===== src/rtl/uni_shift_reg_pkg.sv =====
// rtl/uni_shift_reg_pkg.sv - mode and FSM encodings shared by uni_shift_reg and shift_next
package uni_shift_reg_pkg;

  localparam logic [2:0] MODE_HOLD  = 3'b000;
  localparam logic [2:0] MODE_LOAD  = 3'b001;
  localparam logic [2:0] MODE_SHL   = 3'b010;
  localparam logic [2:0] MODE_SHR   = 3'b011;
  localparam logic [2:0] MODE_ROL   = 3'b100;
  localparam logic [2:0] MODE_ROR   = 3'b101;
  localparam logic [2:0] MODE_ASR   = 3'b110;
  localparam logic [2:0] MODE_SLOAD = 3'b111;

  typedef enum logic {
    ST_IDLE  = 1'b0,
    ST_SHIFT = 1'b1
  } state_t;

endpackage


===== src/rtl/uni_shift_reg_shift_next.sv =====
// rtl/uni_shift_reg_shift_next.sv - combinational next value and shift-out bit for shift/rotate modes
module shift_next #(
  parameter int WIDTH = 8
) (
  input  logic [2:0]       mode_i,
  input  logic [WIDTH-1:0] cur_i,
  input  logic             ser_in_i,
  output logic [WIDTH-1:0] nxt_o,
  output logic             sout_o,
  output logic             shift_o
);
  import uni_shift_reg_pkg::*;

  // shift_o marks modes that move bits and therefore update ser_out
  always_comb begin
    nxt_o   = cur_i;
    sout_o  = 1'b0;
    shift_o = 1'b0;
    case (mode_i)
      MODE_SHL: begin
        nxt_o   = {cur_i[WIDTH-2:0], ser_in_i};
        sout_o  = cur_i[WIDTH-1];
        shift_o = 1'b1;
      end
      MODE_SHR: begin
        nxt_o   = {ser_in_i, cur_i[WIDTH-1:1]};
        sout_o  = cur_i[0];
        shift_o = 1'b1;
      end
      MODE_ROL: begin
        nxt_o   = {cur_i[WIDTH-2:0], cur_i[WIDTH-1]};
        sout_o  = cur_i[WIDTH-1];
        shift_o = 1'b1;
      end
      MODE_ROR: begin
        nxt_o   = {cur_i[0], cur_i[WIDTH-1:1]};
        sout_o  = cur_i[0];
        shift_o = 1'b1;
      end
      MODE_ASR: begin
        nxt_o   = {cur_i[WIDTH-1], cur_i[WIDTH-1:1]};
        sout_o  = cur_i[0];
        shift_o = 1'b1;
      end
      default: begin
        nxt_o   = cur_i;
        sout_o  = 1'b0;
        shift_o = 1'b0;
      end
    endcase
  end

endmodule


===== src/rtl/uni_shift_reg.sv =====
// rtl/uni_shift_reg.sv - universal shift register with serial-load FSM; UNI_SHIFT_REG_PARITY_EN adds parity output
module uni_shift_reg #(
  parameter int               WIDTH     = 8,
  parameter logic [WIDTH-1:0] RESET_VAL = '0
) (
  input  logic             clk,
  input  logic             res,
  input  logic             EN,
  input  logic [2:0]       mode,
  input  logic [WIDTH-1:0] Reg_In,
  input  logic             ser_in,
  output logic [WIDTH-1:0] Reg_Out,
  output logic             ser_out,
  output logic             busy,
  output logic             done
`ifdef UNI_SHIFT_REG_PARITY_EN
  ,
  output logic             parity
`endif
);
  import uni_shift_reg_pkg::*;

  localparam int CW = $clog2(WIDTH);

  state_t           state_q, state_d;
  logic [CW-1:0]    count_q, count_d;
  logic [WIDTH-1:0] reg_q, reg_d;
  logic             ser_q, ser_d;
  logic             done_q, done_d;

  logic [2:0]       eff_mode;
  logic [WIDTH-1:0] sh_nxt;
  logic             sh_out;
  logic             sh_valid;

  // Serial capture reuses the SHL path so data enters MSB-first
  assign eff_mode = (state_q == ST_SHIFT) ? MODE_SHL : mode;

  shift_next #(.WIDTH(WIDTH)) u_shift_next (
    .mode_i   (eff_mode),
    .cur_i    (reg_q),
    .ser_in_i (ser_in),
    .nxt_o    (sh_nxt),
    .sout_o   (sh_out),
    .shift_o  (sh_valid)
  );

  always_comb begin
    state_d = state_q;
    count_d = count_q;
    reg_d   = reg_q;
    ser_d   = ser_q;
    done_d  = 1'b0;
    if (EN) begin
      if (state_q == ST_SHIFT) begin
        reg_d = sh_nxt;
        ser_d = sh_out;
        if (count_q == CW'(WIDTH - 1)) begin
          state_d = ST_IDLE;
          count_d = '0;
          done_d  = 1'b1;
        end else begin
          count_d = count_q + CW'(1);
        end
      end else if (mode == MODE_SLOAD) begin
        state_d = ST_SHIFT;
        count_d = '0;
      end else if (mode == MODE_LOAD) begin
        reg_d = Reg_In;
      end else if (sh_valid) begin
        reg_d = sh_nxt;
        ser_d = sh_out;
      end
    end
  end

  always_ff @(posedge clk) begin
    if (!res) begin
      state_q <= ST_IDLE;
      count_q <= '0;
      reg_q   <= RESET_VAL;
      ser_q   <= 1'b0;
      done_q  <= 1'b0;
    end else begin
      state_q <= state_d;
      count_q <= count_d;
      reg_q   <= reg_d;
      ser_q   <= ser_d;
      done_q  <= done_d;
    end
  end

`ifdef UNI_SHIFT_REG_PARITY_EN
  logic parity_q;

  // reg_d equals reg_q when EN is low, so parity holds without a separate enable
  always_ff @(posedge clk) begin
    if (!res) begin
      parity_q <= ^RESET_VAL;
    end else begin
      parity_q <= ^reg_d;
    end
  end

  assign parity = parity_q;
`endif

  assign Reg_Out = reg_q;
  assign ser_out = ser_q;
  assign busy    = (state_q == ST_SHIFT);
  assign done    = done_q;

endmodule


===== config.mk =====
export PLATFORM = ihp-sg13g2
export DESIGN_NAME = uni_shift_reg
export DESIGN_NICKNAME = d
export VERILOG_FILES = /design/src/rtl/uni_shift_reg_pkg.sv /design/src/rtl/uni_shift_reg_shift_next.sv /design/src/rtl/uni_shift_reg.sv
export SDC_FILE = /design/constraint.sdc
export NUM_CORES = 1
export LEC_CHECK = 0
export BUFFER_PORTS_ARGS = -buffer_cell sg13g2_buf_2
export CAP_MARGIN = 20
export CELL_PAD_IN_SITES_DETAIL_PLACEMENT = 0
export CELL_PAD_IN_SITES_GLOBAL_PLACEMENT = 1
export CORE_MARGIN = 18
export CORE_UTILIZATION = 46
export DETAILED_ROUTE_END_ITERATION = 12
export PLACE_DENSITY = 0.9
export SKIP_CTS_REPAIR_TIMING = 1
export SYNTH_ARGS = -nofsm -noshare
export SYNTH_HDL_FRONTEND = slang
export SYNTH_SLANG_ARGS = --single-unit

===== constraint.sdc =====
create_clock -name clk -period 1.78 [get_ports clk]
set_input_delay 0.089 -clock clk [delete_from_list [all_inputs] [get_ports clk]]
set_output_delay 0.089 -clock clk [all_outputs]
set_load 0.01 [all_outputs]

==> results.cfg, run 1 <==
[floorplan]
start_util_pct = 47.8
die_area_mm2 = 0.0105
die_x_um = 102
ios = 26
fp.dieH_um = 102
rows = 17
fp.coreArea_mm2 = 0.00423
tap_cells = 0

[placed_design]
dp_hpwl_um = 3110
gp_congestion = 0.474
pre_cts_ws_ps = 610
io_buffers = 25

[power]
combinationalPowerShare_pct = 14.8
p_sw_share_pct = 20.4
p_int_uw = 503
ir_worst_vdd_mv = 2.12
leakage_uw = 0.128
p_sw_uw = 129
pwr_density_cell_mw_per_mm2 = 282
clkPwrFrac_pct = 15.9
seq_power_share_pct = 69.3

[setup_path]
end_kind = flip-flop
arrival_ps = 1220
cp_slowest_stage_delay_ps = 280
crit_fanout = 8
crit_slowest_cell = dfrbpq_1
required_ps = 1850
cpMostUsedCell = buf_1
r2r_end = Reg_Out[5]
critPathLaunchType = flip-flop
worst-r2r-cell-count = 5
crit_end = Reg_Out[5]
critPathLaunch = busy
worstPathCellList = buf_1 -> buf_1 -> a22oi_1 -> a221oi_1 -> a21o_1
worstSetupPathType = flip-flop to flip-flop
reg2reg_slack_ps = 630
rr_startpoint = busy

[global_routing]
grt_antenna_before_repair = 0
grt_max_degree = 9
grt_pass1_vias = 1087
grt.total_usage_pct = 5.52
grt_pass1_wl_um = 6460
grt.overflow.total = 0

[route]
drcViolationCount = 0
via_count = 1103
drtPass1Iterations = 4
drt_wl_total_um = 3960
viasPerCell = 5.99
drtIter0Drc = 81
routedWlPerCell_um = 21.5
antenna_left = 0

[clock_tree]
htreeDepth = 1
clk_path_buf_depth = 2
numCtsBuffers = 3
clk_pin_slew_ps = 70
clkLatencyLatePin_ps = 190
cts_tree = built
clockRootBuffer = buf_2
cts.sinks = 14

[timing]
final-hold-violation-count = 0
hold_ws_ps = 82.7
min_period_ps = 1150
relSlewSlack_pct = 86.3
worst_slack_ps = 626
setup_violations = 0
max_freq_ghz = 0.867
tightest_slew_ps = 343
clock_skew_ps = 10.2
drv_fanout = 0
rsz0062_at_grt = false
slew_viol_final = 0
final.period_utilization_pct = 64.8
fin_setup_tns_ps = 0

[final_layout]
multi_input_area_mm2 = 0.00106
mostFrequentLayoutCells = 28 x buf_2, 18 x a22oi_1, 17 x o21ai_1, 17 x nor2_1
final_util_pct = 53.1
layout-drive-gt1-share_pct = 18.5
seqCellArea_um2 = 686
n_fill_cell = 269
final_common_cell = buf_2
diodes = 0
fin_nets = 201
area_growth_pct = 11.0

[logic_synthesis]
synth_top_cell_by_area = dfrbpq_1
syn-cell-area_mm2 = 0.00202
ys_ff_latch = 14
yosysWarningCount = 1
seq_area_frac_synth_pct = 33.9
yosysUniqueCellTypes = 29
synthCells = 144
netlist_top_cells_area = dfrbpq_1 34%, a22oi_1 9.7%, o21ai_1 7.6%
avgSynthCellArea_um2 = 14.0
synth.top_cell.area_share_pct = 33.9

[worst_hold_path]
hold_class = input pin to flip-flop

[outcome]
status = finished, final reports clean

[flow_run]
cap_viol_max_count = 0
## stage by stage
step	instance area, µm²	instances	power (µW)
6_report	2240	184	633
3_3_place_gp	2220	181	540
4_1_cts	2240	184	639
5_1_grt	2240	184	666
3_5_place_dp	2220	181	541
2_1_floorplan	2120	157	520
## worst min path at each step
stage,startpoint,end,slack (ps),cells after the start
after floorplan,res,ser_out,180,2
after global placement,res,ser_out,270,3
after detailed placement,res,ser_out,270,3
after CTS,res,ser_out,70,3
after global routing,res,busy,70,3
final,res,busy,80,3
## power by group through the flow
stage / clock (µW) / combinational (µW) / sequential (µW)
detailed placement: 0 / 92.3 / 449
finish: 101 / 93.4 / 439
floorplan: 0 / 71.4 / 449
global placement: 0 / 91.8 / 449
CTS: 108 / 93.0 / 438
global route: 123 / 105 / 438
## cell families after synthesis
kind of cell / Yosys count / synth area share, %
buffers and inverters: 24 / 13.2
multiplexers: 1 / 0.898
AND/OR/NAND/NOR: 44 / 18.8
flip-flops: 14 / 33.9
AO/OA/AOI/OAI: 58 / 31.4
other: 1 / 0.359
XOR/XNOR: 2 / 1.44
## area by class of cell
cell class,instances,share of cell area [%]
Sequential cell,14,30.6
Multi-Input combinational cell,105,47.3
Tie cell,14,4.53
Inverter,14,3.40
Timing Repair Buffer,34,13.0
Clock buffer,3,1.21
## worst max-delay path, delay by kind of cell (launching register included)
family          cells  cell delay [ps]
flops               1              280
buf+inv             2              370
compound gates      3              400
## cell usage after synthesis (all sizes together)
cell type,n
dfrbpq,14
a22oi,18
nor2b,5
nand3,2
tiehi,1
nand2,9
a21o,9
buf,10
o21ai,17
a21oi,7
nor4,2
a221oi,7
and2,5
xnor2,1
nand2b,2
inv,14
xor2,1
or2,2
mux2,1
nor2,17
## registers in the layout, indices dropped and copies added, names as in the netlist
signal,count
ser_out,1
busy,1
Reg_Out,8
count_q,3
done,1
## per-layer routing
metal,vias up,GRT usage (%),wire [µm]
Metal2,493,15.0,2040
Metal5,-,0,0
Metal3,26,8.05,1790
Metal1,584,-,-
Metal4,0,0,125
Note: power is estimated with default switching activity, not from simulation.
==> run 2, diff against run 1 <==
- ABC_AREA: not set -> 1
- CORE_UTILIZATION: 46 -> 36
- PLACE_DENSITY: 0.9 -> 0.8
- clock period: 1.78 -> 1 ns (I/O delays scaled with it)
==> run 2 against run 1 <==
Against the previous run: the flow now finishes with violations (setup timing); clock power increased by 89%; area after synthesis down 14%; design area increased by 3.2%; first-iteration DRC count decreased by 27%; non-clock buffer count is 17 higher; worst hold slack worse by 60 ps; final cell count rose by 12%; maximum frequency rose by 2.3%; sequential share of layout area down 0.86 points; die area up 6.4%; largest cell class unchanged; highest routed layer unchanged.
==> results.cfg, run 2 <==
[timing]
fin_setup_tns_ps = -866
relSlewSlack_pct = 91.8
final-hold-violation-count = 0
tightest_slew_ps = 205
drv_fanout = 0
min_period_ps = 1130
rsz0062_at_grt = true
hold_ws_ps = 22.7
clock_skew_ps = 4.54
setup_violations = 11
final.period_utilization_pct = 113
slew_viol_final = 0
worst_slack_ps = -128
max_freq_ghz = 0.886

[logic_synthesis]
synthCells = 140
ys_ff_latch = 14
synth.top_cell.area_share_pct = 39.5
syn-cell-area_mm2 = 0.00174
yosysUniqueCellTypes = 20
synthTopCellsByCount = 38 x nand2_1, 17 x a21oi_1, 14 x dfrbpq_1, 14 x nand3_1, 12 x inv_1
synth-main-ff-cell = dfrbpq_1
avgSynthCellArea_um2 = 12.4
synth_top_cell_by_area = dfrbpq_1
seq_area_frac_synth_pct = 39.5
synthMostInstantiatedCell = nand2_1
netlist_top_cells_area = dfrbpq_1 39%, nand2_1 16%, a21oi_1 8.9%
yosysWarningCount = 1

[clock_tree]
clk_path_buf_depth = 2
clk_pin_slew_ps = 90
clockRootBuffer = buf_2
clkLatencyLatePin_ps = 180
numCtsBuffers = 3
cts.sinks = 14
cts_tree = built
htreeDepth = 1

[setup_path]
end_kind = flip-flop
rr_startpoint = busy
reg2reg_slack_ps = -130
critPathLaunchType = flip-flop
cp_slowest_stage_delay_ps = 210
crit_slowest_cell = dfrbpq_2
arrival_ps = 1190
crit_fanout = 8
required_ps = 1060
r2r_end = Reg_Out[2]
worstPathCellList = nor2_2 -> nand2_2 -> nand3_1 -> nor3_2 -> nor2_2 -> buf_1 -> nand3_1 -> a21oi_1
worst-r2r-cell-count = 8
worstSetupPathType = flip-flop to flip-flop

[floorplan]
die_area_mm2 = 0.0111
start_util_pct = 37.0
rows = 18
die_x_um = 105
fp.coreArea_mm2 = 0.00470
ios = 26
fp.dieH_um = 105
tap_cells = 0

[route]
antenna_left = 0
drtIter0Drc = 59
drt_wl_total_um = 3810
drtPass1Iterations = 4
drcViolationCount = 0
routedWlPerCell_um = 18.5
viasPerCell = 5.25
via_count = 1082

[final_layout]
instances_no_fill = 206
largest_reg_flops = 8
fin_nets = 222
final_common_cell = buf_2
mostFrequentLayoutCells = 34 x buf_2, 33 x nand2_1, 20 x buf_1
layout-drive-gt1-share_pct = 27.7
area_growth_pct = 33.2
diodes = 0

[global_routing]
grtUsagemetal4_pct = 0
grt.total_usage_pct = 4.91
use_metal3_pct = 7.38
grt.overflow.total = 0
grt_pass1_wl_um = 6030
grt_pass1_vias = 999
grtUsagemetal2_pct = 13.0
busiest_layer = Metal2
grt_max_degree = 9
grt_antenna_before_repair = 0

[outcome]
status = complete, but fails checks
failed_checks = setup timing

[power]
combinationalPowerShare_pct = 17.9
p_sw_share_pct = 21.2
ir_worst_vdd_mv = 7.49
leakage_uw = 0.156
p_sw_uw = 251
clkPwrFrac_pct = 16.1
seq_power_share_pct = 66.0
pwr_density_cell_mw_per_mm2 = 512
p_int_uw = 933

[placed_design]
dp_cells = 196
io_buffers = 25
gp_congestion = 0.478
dp_hpwl_um = 3110

[worst_hold_path]
min_to = ser_out
hold_class = input pin to flip-flop
worstHoldStart = res
whs_path_depth = 3

[flow_run]
cap_viol_max_count = 0
## run 2: final cells by class
type / count / area, µm²
Clock buffer: 4 / 34.5
Fill cell: 303 / 2390
Inverter: 15 / 96.2
Multi-Input combinational cell: 108 / 962
Sequential cell: 14 / 688
Tie cell: 14 / 102
Timing Repair Buffer: 51 / 434
## run 2: how the worst max path moves through the flow
| stage | from | end | slack (ps) | cells past startpoint |
|---|---|---|---|---|
| after global placement | busy | Reg_Out[7] | -40 | 10 |
| final | busy | Reg_Out[2] | -130 | 8 |
| after detailed placement | busy | Reg_Out[6] | -50 | 8 |
| after floorplan | busy | Reg_Out[0] | -20 | 8 |
| after CTS | busy | Reg_Out[1] | -90 | 7 |
| after global routing | busy | Reg_Out[2] | -230 | 8 |
## run 2: power groups by stage
stage | Sequential [µW] | Combinational (µW) | Clock [µW]
6_report | 782 | 212 | 191
2_1_floorplan | 802 | 113 | 0
3_5_place_dp | 801 | 189 | 0
5_1_grt | 781 | 239 | 219
3_3_place_gp | 801 | 188 | 0
4_1_cts | 781 | 190 | 201
## run 2: cells by family (layout without fill, tap and decap cells)
kind of cell | count (synthesis) | after routing | synth area share [%]
AO/OA/AOI/OAI | 22 | 22 | 11.9
buffers and inverters | 17 | 70 | 7.20
flip-flops | 14 | 14 | 39.5
other | 1 | 14 | 0.418
AND/OR/NAND/NOR | 86 | 86 | 41.0
## run 2: stage by stage
step	total power (µW)	setup slack (ps)	area, µm²	utilization, %
2_1_floorplan	915	-17.9	1840	-
3_3_place_gp	989	-40.5	2190	46.6
3_5_place_dp	990	-50.7	2190	46.6
4_1_cts	1170	-92.2	2220	47.3
5_1_grt	1240	-228	2320	49.2
6_report	1180	-128	2320	49.2
## run 2: critical path: cells and delay by family, from the launching register on
family	cells	cell delay [ps]
and+or+nand+nor	6	600
DFF	1	210
AOI/OAI and AO/OA	1	70
buffers and inverters	1	120
## run 2: routing by layer
metal | routed length, µm | vias to the layer above
Metal1 | - | 583
Metal3 | 1600 | 19
Metal2 | 2150 | 480
Metal4 | 68 | 0
Metal5 | 0 | -
==> run 3, diff against run 2 <==
- ABC_AREA: 1 -> not set
- CORE_UTILIZATION: 36 -> 38
- REMOVE_ABC_BUFFERS: not set -> 1
==> run 3 against run 2 <==
Against the previous run: the run now ends clean; final cell count fell by 2.9%; setup slack gained 210 ps; non-clock buffer count down 1; clock-buffer cell count fell by 1; die area is 6.6% higher; global-route usage increased by 0.28 points; worst hold slack better by 28 ps; maximum frequency up 22%; sequential cell count is the same; largest cell class unchanged.
==> results.cfg, run 3 (synthesis results as in run 1) <==
[outcome]
status = finished, final reports clean

[floorplan]
rows = 19
ios = 26
start_util_pct = 38.8
tap_cells = 0
die_x_um = 109
fp.dieH_um = 109
fp.coreArea_mm2 = 0.00521
die_area_mm2 = 0.0119

[final_layout]
diodes = 0
final_area_mm2 = 0.00243
fin_nets = 217
layout-drive-gt1-share_pct = 24.0
area_growth_pct = 20.0
mostFrequentLayoutCells = 34 x buf_2, 18 x a22oi_1, 17 x o21ai_1, 15 x nor2_1
final_common_cell = buf_2
multi_input_area_mm2 = 0.00107
seqCellArea_um2 = 688
n_fill_cell = 331
instances_no_fill = 200
largest_reg_flops = 8

[power]
combinationalPowerShare_pct = 16.1
seq_power_share_pct = 64.9
pwr_density_cell_mw_per_mm2 = 500
p_sw_share_pct = 19.8
p_int_uw = 972
leakage_uw = 0.182
p_sw_uw = 240
p_total_uw = 1210
clkPwrFrac_pct = 19.0
ir_worst_vdd_mv = 9.74

[placed_design]
io_buffers = 25
placed_area_mm2 = 0.00229
dp_cells = 190
pre_cts_ws_ps = -18.7
gp_congestion = 0.485
dp_hpwl_um = 3360

[timing]
final-hold-violation-count = 0
slew_viol_final = 0
min_period_ps = 923
rsz0062_at_grt = false
worst_slack_ps = 77.1
hold_ws_ps = 50.9
max_freq_ghz = 1.08
tightest_slew_ps = 174
setup_violations = 0
clock_skew_ps = 7.97
drv_fanout = 0
final.period_utilization_pct = 92.3
relSlewSlack_pct = 93.1

[route]
drt_wl_total_um = 4310
antenna_left = 0
via_count = 1160
drtPass1Iterations = 4
dr_wl_metal4_um = 162
metal2Wirelength_um = 2320
viasPerCell = 5.80
drtIter0Drc = 70
wl_metal3_um = 1820
drcViolationCount = 0
routedWlPerCell_um = 21.5

[clock_tree]
numCtsBuffers = 3
clk_path_buf_depth = 2
htreeDepth = 1
cts_tree = built
clockRootBuffer = buf_4
clkLatencyLatePin_ps = 180
clk_pin_slew_ps = 50
cts.sinks = 14

[setup_path]
required_ps = 1070
critPathLaunchType = flip-flop
crit_fanout = 7
arrival_ps = 990
worstSetupPathType = flip-flop to flip-flop
worstPathCellList = buf_2 -> nor2b_2 -> buf_1 -> a22oi_1 -> a221oi_1 -> a21o_1
end_kind = flip-flop
cp_slowest_stage_delay_ps = 210
crit_slowest_cell = dfrbpq_2

[global_routing]
grt_pass1_vias = 1198
grt_pass1_wl_um = 7040
grt_antenna_before_repair = 0
grt_max_degree = 9
grt.total_usage_pct = 5.19
grt.overflow.total = 0

[worst_hold_path]
hold_class = input pin to flip-flop

[flow_run]
cap_viol_max_count = 0
-- run 3: cell types whose count changed in the layout (fill, tap and decap cells not counted), sizes merged, moves of 7 or more --
cell   before  now
nand2      42    9
nand3      14    2
a21o        0    9
nor3        7    0
a21oi      17    7
a22oi       1   18
o21ai       3   17
-- run 3: final cells by class --
type	instances	share of cell area (%)
repair buffers	50	18.5
flip-flops and latches	14	28.3
inverters	14	3.14
multi-input cells	105	44.1
tie cells	14	4.19
clock buffers	3	1.80
-- run 3: final timing paths --
path                 from  slack (ps)  depth (start not counted)         end
setup / recovery     busy          80                          6  Reg_Out[1]
hold / removal        res          50                          3     ser_out
setup reg to reg     busy          80                          6  Reg_Out[1]
hold reg to reg   ser_out         340                          2     ser_out
-- run 3: stage by stage --
stage,setup TNS (ps),util (%)
after floorplan,-1060,-
after global placement,0,44.0
after detailed placement,-45.8,44.0
after CTS,-110,44.9
after global routing,0,46.6
final,0,46.6
-- run 3: metal layers --
metal   track usage (%)  part of all wire, %  vias to the layer above
Metal5                0                    0                        -
Metal2             13.7                   54                      512
Metal3             7.87                   42                       30
Metal1                -                    -                      618
Metal4                0                  3.8                        0
-- run 3: power groups by stage --
stage | combinational, µW | sequential (µW) | clock (µW)
2_1_floorplan | 87.1 | 802 | 0
3_3_place_gp | 178 | 797 | 0
3_5_place_dp | 180 | 798 | 0
4_1_cts | 181 | 785 | 245
5_1_grt | 217 | 786 | 267
6_report | 195 | 787 | 230
-- run 3: critical path: cells and delay by family, from the launching register on --
kind	cells	cell delay, ps
AOI/OAI and AO/OA	3	280
DFF	1	210
and+or+nand+nor	1	130
buffers and inverters	2	200
